--- src/rtl/if_id_fetch_stage_pkg.sv ---
// rtl/if_id_fetch_stage_pkg.sv - shared pipeline constants and IF/ID bundle layout
package if_id_fetch_stage_pkg;

  localparam int               PIPE_DATA_WIDTH = 32;
  localparam logic [31:0]      PIPE_RESET_PC   = 32'h0040_0000;
  localparam logic [31:0]      PIPE_NOP_INSTR  = 32'h0000_0000;
  localparam int               PIPE_CNT_WIDTH  = 16;
  localparam int               PC_INCREMENT    = 4;

  // IF/ID bundle as it sits in the pipeline register, MSB first
  typedef struct packed {
    logic [PIPE_DATA_WIDTH-1:0] pc4;
    logic [PIPE_DATA_WIDTH-1:0] instr;
    logic                       valid;
  } ifid_t;

endpackage

--- src/rtl/if_id_fetch_stage_if.sv ---
// rtl/if_id_fetch_stage_if.sv - fetch stage control, ROM and IF/ID signal bundle
interface if_id_fetch_stage_if #(
  parameter int DATA_WIDTH = 32,
  parameter int CNT_WIDTH  = 16
);

  logic                  PCWrite_i;
  logic                  DWrite_i;
  logic                  Redirect_i;
  logic [DATA_WIDTH-1:0] RedirectPC_i;
  logic [DATA_WIDTH-1:0] Instruction_i;
  logic [DATA_WIDTH-1:0] PC_o;
  logic [DATA_WIDTH-1:0] IFID_PC4_o;
  logic [DATA_WIDTH-1:0] IFID_Instruction_o;
  logic                  IFID_Valid_o;
  logic [CNT_WIDTH-1:0]  StallCount_o;
  logic [CNT_WIDTH-1:0]  FlushCount_o;

  // fetch stage side
  modport master (
    input  PCWrite_i, DWrite_i, Redirect_i, RedirectPC_i, Instruction_i,
    output PC_o, IFID_PC4_o, IFID_Instruction_o, IFID_Valid_o,
           StallCount_o, FlushCount_o
  );

  // hazard unit / ROM / decode side
  modport slave (
    output PCWrite_i, DWrite_i, Redirect_i, RedirectPC_i, Instruction_i,
    input  PC_o, IFID_PC4_o, IFID_Instruction_o, IFID_Valid_o,
           StallCount_o, FlushCount_o
  );

endinterface

--- src/rtl/if_id_fetch_stage_pipe_reg.sv ---
// rtl/if_id_fetch_stage_pipe_reg.sv - pipeline register with async reset, sync clear and enable
module if_id_fetch_stage_pipe_reg #(
  parameter int               WIDTH     = 32,
  parameter logic [WIDTH-1:0] RESET_VAL = '0
) (
  input  logic             clk,
  input  logic             rst,
  input  logic             clear_i,
  input  logic             en_i,
  input  logic [WIDTH-1:0] d_i,
  output logic [WIDTH-1:0] q_o
);

  logic [WIDTH-1:0] data_d;
  logic [WIDTH-1:0] data_q;

  // clear (flush) beats enable; clear reloads the reset value
  always_comb begin
    data_d = data_q;
    if (clear_i) begin
      data_d = RESET_VAL;
    end else if (en_i) begin
      data_d = d_i;
    end
  end

  // storage with asynchronous reset
  always_ff @(posedge clk or posedge rst) begin
    if (rst) begin
      data_q <= RESET_VAL;
    end else begin
      data_q <= data_d;
    end
  end

  assign q_o = data_q;

endmodule

--- src/rtl/if_id_fetch_stage.sv ---
// rtl/if_id_fetch_stage.sv - MIPS instruction fetch stage with IF/ID register and perf counters
module if_id_fetch_stage
  import if_id_fetch_stage_pkg::*;
#(
  parameter int                    DATA_WIDTH = PIPE_DATA_WIDTH,
  parameter logic [DATA_WIDTH-1:0] RESET_PC   = PIPE_RESET_PC,
  parameter logic [DATA_WIDTH-1:0] NOP_INSTR  = PIPE_NOP_INSTR,
  parameter int                    CNT_WIDTH  = PIPE_CNT_WIDTH
) (
  input  logic                clk,
  input  logic                reset,
  if_id_fetch_stage_if.master bus
);

  localparam int                   IFID_W     = 2 * DATA_WIDTH + 1;
  localparam logic [IFID_W-1:0]    IFID_RESET = {{DATA_WIDTH{1'b0}}, NOP_INSTR, 1'b0};
  localparam logic [CNT_WIDTH-1:0] CNT_MAX    = {CNT_WIDTH{1'b1}};

  logic [DATA_WIDTH-1:0] pc_cur;
  logic [DATA_WIDTH-1:0] pc_plus4;
  logic [DATA_WIDTH-1:0] pc_load;
  logic                  pc_en;
  logic [IFID_W-1:0]     ifid_load;
  logic [IFID_W-1:0]     ifid_cur;
  logic [CNT_WIDTH-1:0]  stall_cnt_d;
  logic [CNT_WIDTH-1:0]  stall_cnt_q;
  logic [CNT_WIDTH-1:0]  flush_cnt_d;
  logic [CNT_WIDTH-1:0]  flush_cnt_q;

  // next-PC select: the older redirect outranks a younger load-use stall
  always_comb begin
    pc_plus4  = pc_cur + DATA_WIDTH'(PC_INCREMENT);
    pc_en     = bus.Redirect_i | bus.PCWrite_i;
    pc_load   = bus.Redirect_i ? {bus.RedirectPC_i[DATA_WIDTH-1:2], 2'b00} : pc_plus4;
    ifid_load = {pc_plus4, bus.Instruction_i, 1'b1};
  end

  if_id_fetch_stage_pipe_reg #(
    .WIDTH     (DATA_WIDTH),
    .RESET_VAL (RESET_PC)
  ) u_pc_reg (
    .clk     (clk),
    .rst     (reset),
    .clear_i (1'b0),
    .en_i    (pc_en),
    .d_i     (pc_load),
    .q_o     (pc_cur)
  );

  // a redirect flushes IF/ID to a bubble even while decode is stalled
  if_id_fetch_stage_pipe_reg #(
    .WIDTH     (IFID_W),
    .RESET_VAL (IFID_RESET)
  ) u_ifid_reg (
    .clk     (clk),
    .rst     (reset),
    .clear_i (bus.Redirect_i),
    .en_i    (bus.DWrite_i),
    .d_i     (ifid_load),
    .q_o     (ifid_cur)
  );

  // saturating stall/flush counters; a redirected cycle is not a stall
  always_comb begin
    stall_cnt_d = stall_cnt_q;
    flush_cnt_d = flush_cnt_q;
    if (!bus.PCWrite_i && !bus.Redirect_i && (stall_cnt_q != CNT_MAX)) begin
      stall_cnt_d = stall_cnt_q + CNT_WIDTH'(1);
    end
    if (bus.Redirect_i && (flush_cnt_q != CNT_MAX)) begin
      flush_cnt_d = flush_cnt_q + CNT_WIDTH'(1);
    end
  end

  // counter storage
  always_ff @(posedge clk or posedge reset) begin
    if (reset) begin
      stall_cnt_q <= '0;
      flush_cnt_q <= '0;
    end else begin
      stall_cnt_q <= stall_cnt_d;
      flush_cnt_q <= flush_cnt_d;
    end
  end

  assign bus.PC_o               = pc_cur;
  assign bus.IFID_PC4_o         = ifid_cur[IFID_W-1 -: DATA_WIDTH];
  assign bus.IFID_Instruction_o = ifid_cur[DATA_WIDTH:1];
  assign bus.IFID_Valid_o       = ifid_cur[0];
  assign bus.StallCount_o       = stall_cnt_q;
  assign bus.FlushCount_o       = flush_cnt_q;

endmodule

--- src/flat_wrapper.sv ---
// flat-port wrapper written by rule: the top's interface ports become plain ports
module if_id_fetch_stage_flat import if_id_fetch_stage_pkg::*;
#(
  parameter int                    DATA_WIDTH = PIPE_DATA_WIDTH,
  parameter logic [DATA_WIDTH-1:0] RESET_PC   = PIPE_RESET_PC,
  parameter logic [DATA_WIDTH-1:0] NOP_INSTR  = PIPE_NOP_INSTR,
  parameter int                    CNT_WIDTH  = PIPE_CNT_WIDTH
)
  (clk, reset, bus_PCWrite_i, bus_DWrite_i, bus_Redirect_i, bus_RedirectPC_i, bus_Instruction_i, bus_PC_o, bus_IFID_PC4_o, bus_IFID_Instruction_o, bus_IFID_Valid_o, bus_StallCount_o, bus_FlushCount_o);
  if_id_fetch_stage_if #(.DATA_WIDTH(DATA_WIDTH), .CNT_WIDTH(CNT_WIDTH)) bus_i ();
  input  logic clk;
  input  logic reset;
  input wire logic [$bits(bus_i.PCWrite_i)-1:0] bus_PCWrite_i;
  input wire logic [$bits(bus_i.DWrite_i)-1:0] bus_DWrite_i;
  input wire logic [$bits(bus_i.Redirect_i)-1:0] bus_Redirect_i;
  input wire logic [$bits(bus_i.RedirectPC_i)-1:0] bus_RedirectPC_i;
  input wire logic [$bits(bus_i.Instruction_i)-1:0] bus_Instruction_i;
  output wire logic [$bits(bus_i.PC_o)-1:0] bus_PC_o;
  output wire logic [$bits(bus_i.IFID_PC4_o)-1:0] bus_IFID_PC4_o;
  output wire logic [$bits(bus_i.IFID_Instruction_o)-1:0] bus_IFID_Instruction_o;
  output wire logic [$bits(bus_i.IFID_Valid_o)-1:0] bus_IFID_Valid_o;
  output wire logic [$bits(bus_i.StallCount_o)-1:0] bus_StallCount_o;
  output wire logic [$bits(bus_i.FlushCount_o)-1:0] bus_FlushCount_o;
  assign bus_i.PCWrite_i = bus_PCWrite_i;
  assign bus_i.DWrite_i = bus_DWrite_i;
  assign bus_i.Redirect_i = bus_Redirect_i;
  assign bus_i.RedirectPC_i = bus_RedirectPC_i;
  assign bus_i.Instruction_i = bus_Instruction_i;
  assign bus_PC_o = bus_i.PC_o;
  assign bus_IFID_PC4_o = bus_i.IFID_PC4_o;
  assign bus_IFID_Instruction_o = bus_i.IFID_Instruction_o;
  assign bus_IFID_Valid_o = bus_i.IFID_Valid_o;
  assign bus_StallCount_o = bus_i.StallCount_o;
  assign bus_FlushCount_o = bus_i.FlushCount_o;
  if_id_fetch_stage #(.DATA_WIDTH(DATA_WIDTH), .RESET_PC(RESET_PC), .NOP_INSTR(NOP_INSTR), .CNT_WIDTH(CNT_WIDTH)) u_core (.clk(clk), .reset(reset), .bus(bus_i));
endmodule
--- config.mk ---
export PLATFORM = asap7
export DESIGN_NAME = if_id_fetch_stage_flat
export DESIGN_NICKNAME = d
export VERILOG_FILES = /design/src/rtl/if_id_fetch_stage_pkg.sv /design/src/rtl/if_id_fetch_stage_if.sv /design/src/rtl/if_id_fetch_stage_pipe_reg.sv /design/src/rtl/if_id_fetch_stage.sv /design/src/flat_wrapper.sv
export SDC_FILE = /design/constraint.sdc
export NUM_CORES = 1
export LEC_CHECK = 0
export ABC_AREA = 0
export CORE_UTILIZATION = 60
export CORNER = BC
export DETAILED_ROUTE_END_ITERATION = 16
export DONT_BUFFER_PORTS = 1
export PLACE_DENSITY = 0.78
export SETUP_SLACK_MARGIN = 10.0
export SYNTH_ARGS = -nofsm -noshare
export SYNTH_HDL_FRONTEND = slang
export SYNTH_SLANG_ARGS = --single-unit
--- constraint.sdc ---
# times in ps, capacitances in fF
create_clock -name clk -period 500 [get_ports clk]
set_input_delay 50 -clock clk [delete_from_list [all_inputs] [get_ports clk]]
set_output_delay 50 -clock clk [all_outputs]
set_load 1 [all_outputs]
==> impl_metrics.env <==
export IMPL_status="finished, final reports clean"
export IMPL_min_to="u_core.bus.FlushCount_o[7]"
export IMPL_syn_area_um2=98.6
export IMPL_num_nets_final=946
export IMPL_whs_path_depth=2
export IMPL_route_detailed_drc=0
export IMPL_end_kind="register"
export IMPL_hold_slack_ps=4.45
export IMPL_cts_setup_buffers=0
export IMPL_root_buffer="BUFx4"
export IMPL_synth_cells=695
export IMPL_core_area_um2=162
export IMPL_grt_overflow=0
export IMPL_cp_cell_sequence="OR5x1 -> OR3x1 -> OR5x1 -> OAI21x1 -> OA21x2"
export IMPL_synth_area_leaders="DFFASRHQNx1 (48%), XNOR2x2 (7.2%), INVx1 (6.1%)"
export IMPL_dp_slack_ps=191
export IMPL_dr_first_iter_drc_count=174
export IMPL_grt_pass1_wl_um=3250
export IMPL_initial_core_util_pct=61.0
export IMPL_finalSetupViolCount=0
export IMPL_clock_skew_final_ps=4.23
export IMPL_required_ps=545
export IMPL_cts_clk_slew_worst_paths_ps=12
export IMPL_synth_cell_types=30
export IMPL_ys_ff_latch=126
export IMPL_rows=47
export IMPL_avgSynthCellArea_um2=0.142
export IMPL_grt_usage_pct=11.7
export IMPL_via_count=7025
export IMPL_path_class="reg -> reg"
export IMPL_power_density_mw_per_mm2=9150
export IMPL_start_kind="register"
export IMPL_layout_common_cells="INVx1 (134), DFFASRHQNx1 (126), TIEHIx1 (126)"
export IMPL_netlist_area_leader_share_pct=48.4
export IMPL_design_area_um2=115
export IMPL_grt_max_degree=95
export IMPL_cts_tree="done"
export IMPL_place_congestion=0.583
export IMPL_dp_hpwl_um=1450
export IMPL_min_from="bus_Redirect_i"
export IMPL_reg2reg_to="u_core.u_pc_reg.q_o[29]"
export IMPL_critPathArrivalTime_ps=368
export IMPL_max_freq_mhz=3090
export IMPL_ios=198
export IMPL_leakagePower_nw=54.0
export IMPL_vias_per_cell=7.14
export IMPL_hp_class="in -> reg"
export IMPL_area_delta_synth_final_pct=16.5
export IMPL_io_buffers=0
export IMPL_drive_gt1_share_pct=28.1
export IMPL_worst_pin_slew_ps=248
export IMPL_first_global_vias=6570
export IMPL_rsz0062_at_grt="false"
export IMPL_drt_total_wl_um=2110
export IMPL_die_h_um=14.8
export IMPL_slew_headroom_pct=22.4
export IMPL_timing_rr_start="u_core.u_pc_reg.q_o[3]"
export IMPL_antenna_cells=0
export IMPL_worstPathMaxFanout=29
export IMPL_cts_sinks=126
export IMPL_reg2reg_depth=5
export IMPL_layout_commonest_cell="INVx1"
export IMPL_drv_slew=0
export IMPL_placed_area_um2=104
export IMPL_cpPeakStageDelay_ps=82
export IMPL_clk_path_buf_depth=2
export IMPL_regToRegSetupSlack_ps=177
export IMPL_timing_critical_path_mode_cell="OR5x1"
export IMPL_die_w_um=14.8
export IMPL_synth_yosys_seq_area_share_pct=48.4
export IMPL_h_tree_depth=4
export IMPL_maxCapViolations=0
export IMPL_period_share_pct=64.6
export IMPL_clkLatencyLatePin_ps=62
export IMPL_critPathSlowestCell="OR3x1"
export IMPL_wl_per_cell_um=2.14
export IMPL_drt_first_pass_iters=4
export IMPL_antenna_left=0
export IMPL_numCtsBuffers=17
export IMPL_fin_crit_ps=323
export IMPL_yosysWarnings=1
export IMPL_hold_viol_final=0
export IMPL_async_reset_ff_share_pct=100
export IMPL_die_area_um2=220
export IMPL_setup_tns_ps=0
export IMPL_yosysTopAreaCell="DFFASRHQNx1"
export IMPL_ir_drop_mv=3.11
export IMPL_synthFlopType="DFFASRHQNx1"
export IMPL_worst_slack_ps=177
-- synth_stat cells, drive strengths merged, types with 2 or more instances --
cell / count
INV: 137
DFFASRHQN: 126
XNOR2: 52
NAND2: 47
BUF: 40
OR3: 40
OA211: 38
AO21: 37
OR4: 33
AND2: 32
NOR2: 26
OAI21: 17
OA21: 14
AND3: 12
AO32: 11
OR2: 9
OR5: 8
AO221: 4
AND4: 2
AOI211: 2
NOR3: 2
-- what timing repair did --
action / 4_1_cts / 5_1_grt
gates resized for setup: 0 / 0
endpoints found under the hold margin: 56 / 33
hold buffers: 62 / 12
-- area by class of cell --
type / count / area (um^2)
Fill cell: 788 / 46.9
Multi-Input combinational cell: 390 / 41.7
Timing Repair Buffer: 77 / 5.89
Inverter: 137 / 6.05
Tie cell: 128 / 5.60
Clock buffer: 24 / 4.40
Sequential cell: 126 / 47.8
Tap cell: 94 / 2.74
Clock inverter: 8 / 0.656
-- worst max-delay path, delay by kind of cell (launching register included) --
family	cells	cell delay [ps]
simple gates	3	200
flops	1	59
compound gates	2	29
-- logic make-up after synthesis --
group | Yosys count | synth area share, %
simple gates | 211 | 19.6
buf+inv | 177 | 9.14
compound gates | 127 | 14.1
flops | 126 | 48.4
xor+xnor | 52 | 8.58
other cells | 2 | 0.0887
-- flip-flops by register name (all words and copies together), names as in the netlist --
name,count
u_core.u_pc_reg.q_o,30
u_core.u_ifid_reg.q_o,64
u_core.bus.FlushCount_o,16
u_core.bus.StallCount_o,16
-- through the flow --
stage,total power [mW],utilization (%),cells
5_1_grt,1.08,71.0,984
6_report,1.05,71.0,984
3_5_place_dp,0.632,64.3,877
4_1_cts,1.05,70.3,971
2_1_floorplan,0.613,-,821
3_3_place_gp,0.627,64.3,877
-- where the power goes --
part           switching (mW)  internal, mW
Sequential             0.0559         0.357
Combinational           0.111         0.118
Clock                   0.159         0.249
-- routing by layer --
| layer | global-route usage, % | vias to the layer above | wire length, um |
|---|---|---|---|
| M7 | 0 | - | 0 |
| M6 | 0 | 0 | 0 |
| M5 | 4.76 | 0 | 131 |
| M4 | 5.16 | 143 | 304 |
| M3 | 23.0 | 595 | 1030 |
| M2 | 25.1 | 3799 | 641 |
| M1 | - | 2488 | - |
-- worst max-delay path by stage --
stage	from	end	slack, ps	cells after the start
final	u_core.u_pc_reg.q_o[3]	u_core.u_pc_reg.q_o[29]	177	5
after global routing	u_core.u_pc_reg.q_o[3]	u_core.u_pc_reg.q_o[29]	175	5
after CTS	u_core.u_pc_reg.q_o[3]	u_core.u_pc_reg.q_o[29]	188	5
after detailed placement	u_core.u_pc_reg.q_o[3]	u_core.u_pc_reg.q_o[29]	191	5
after global placement	u_core.u_pc_reg.q_o[3]	u_core.u_pc_reg.q_o[29]	194	5
after floorplan	reset	u_core.u_pc_reg.q_o[22]	122	1
(Power assumes the default switching activity.)
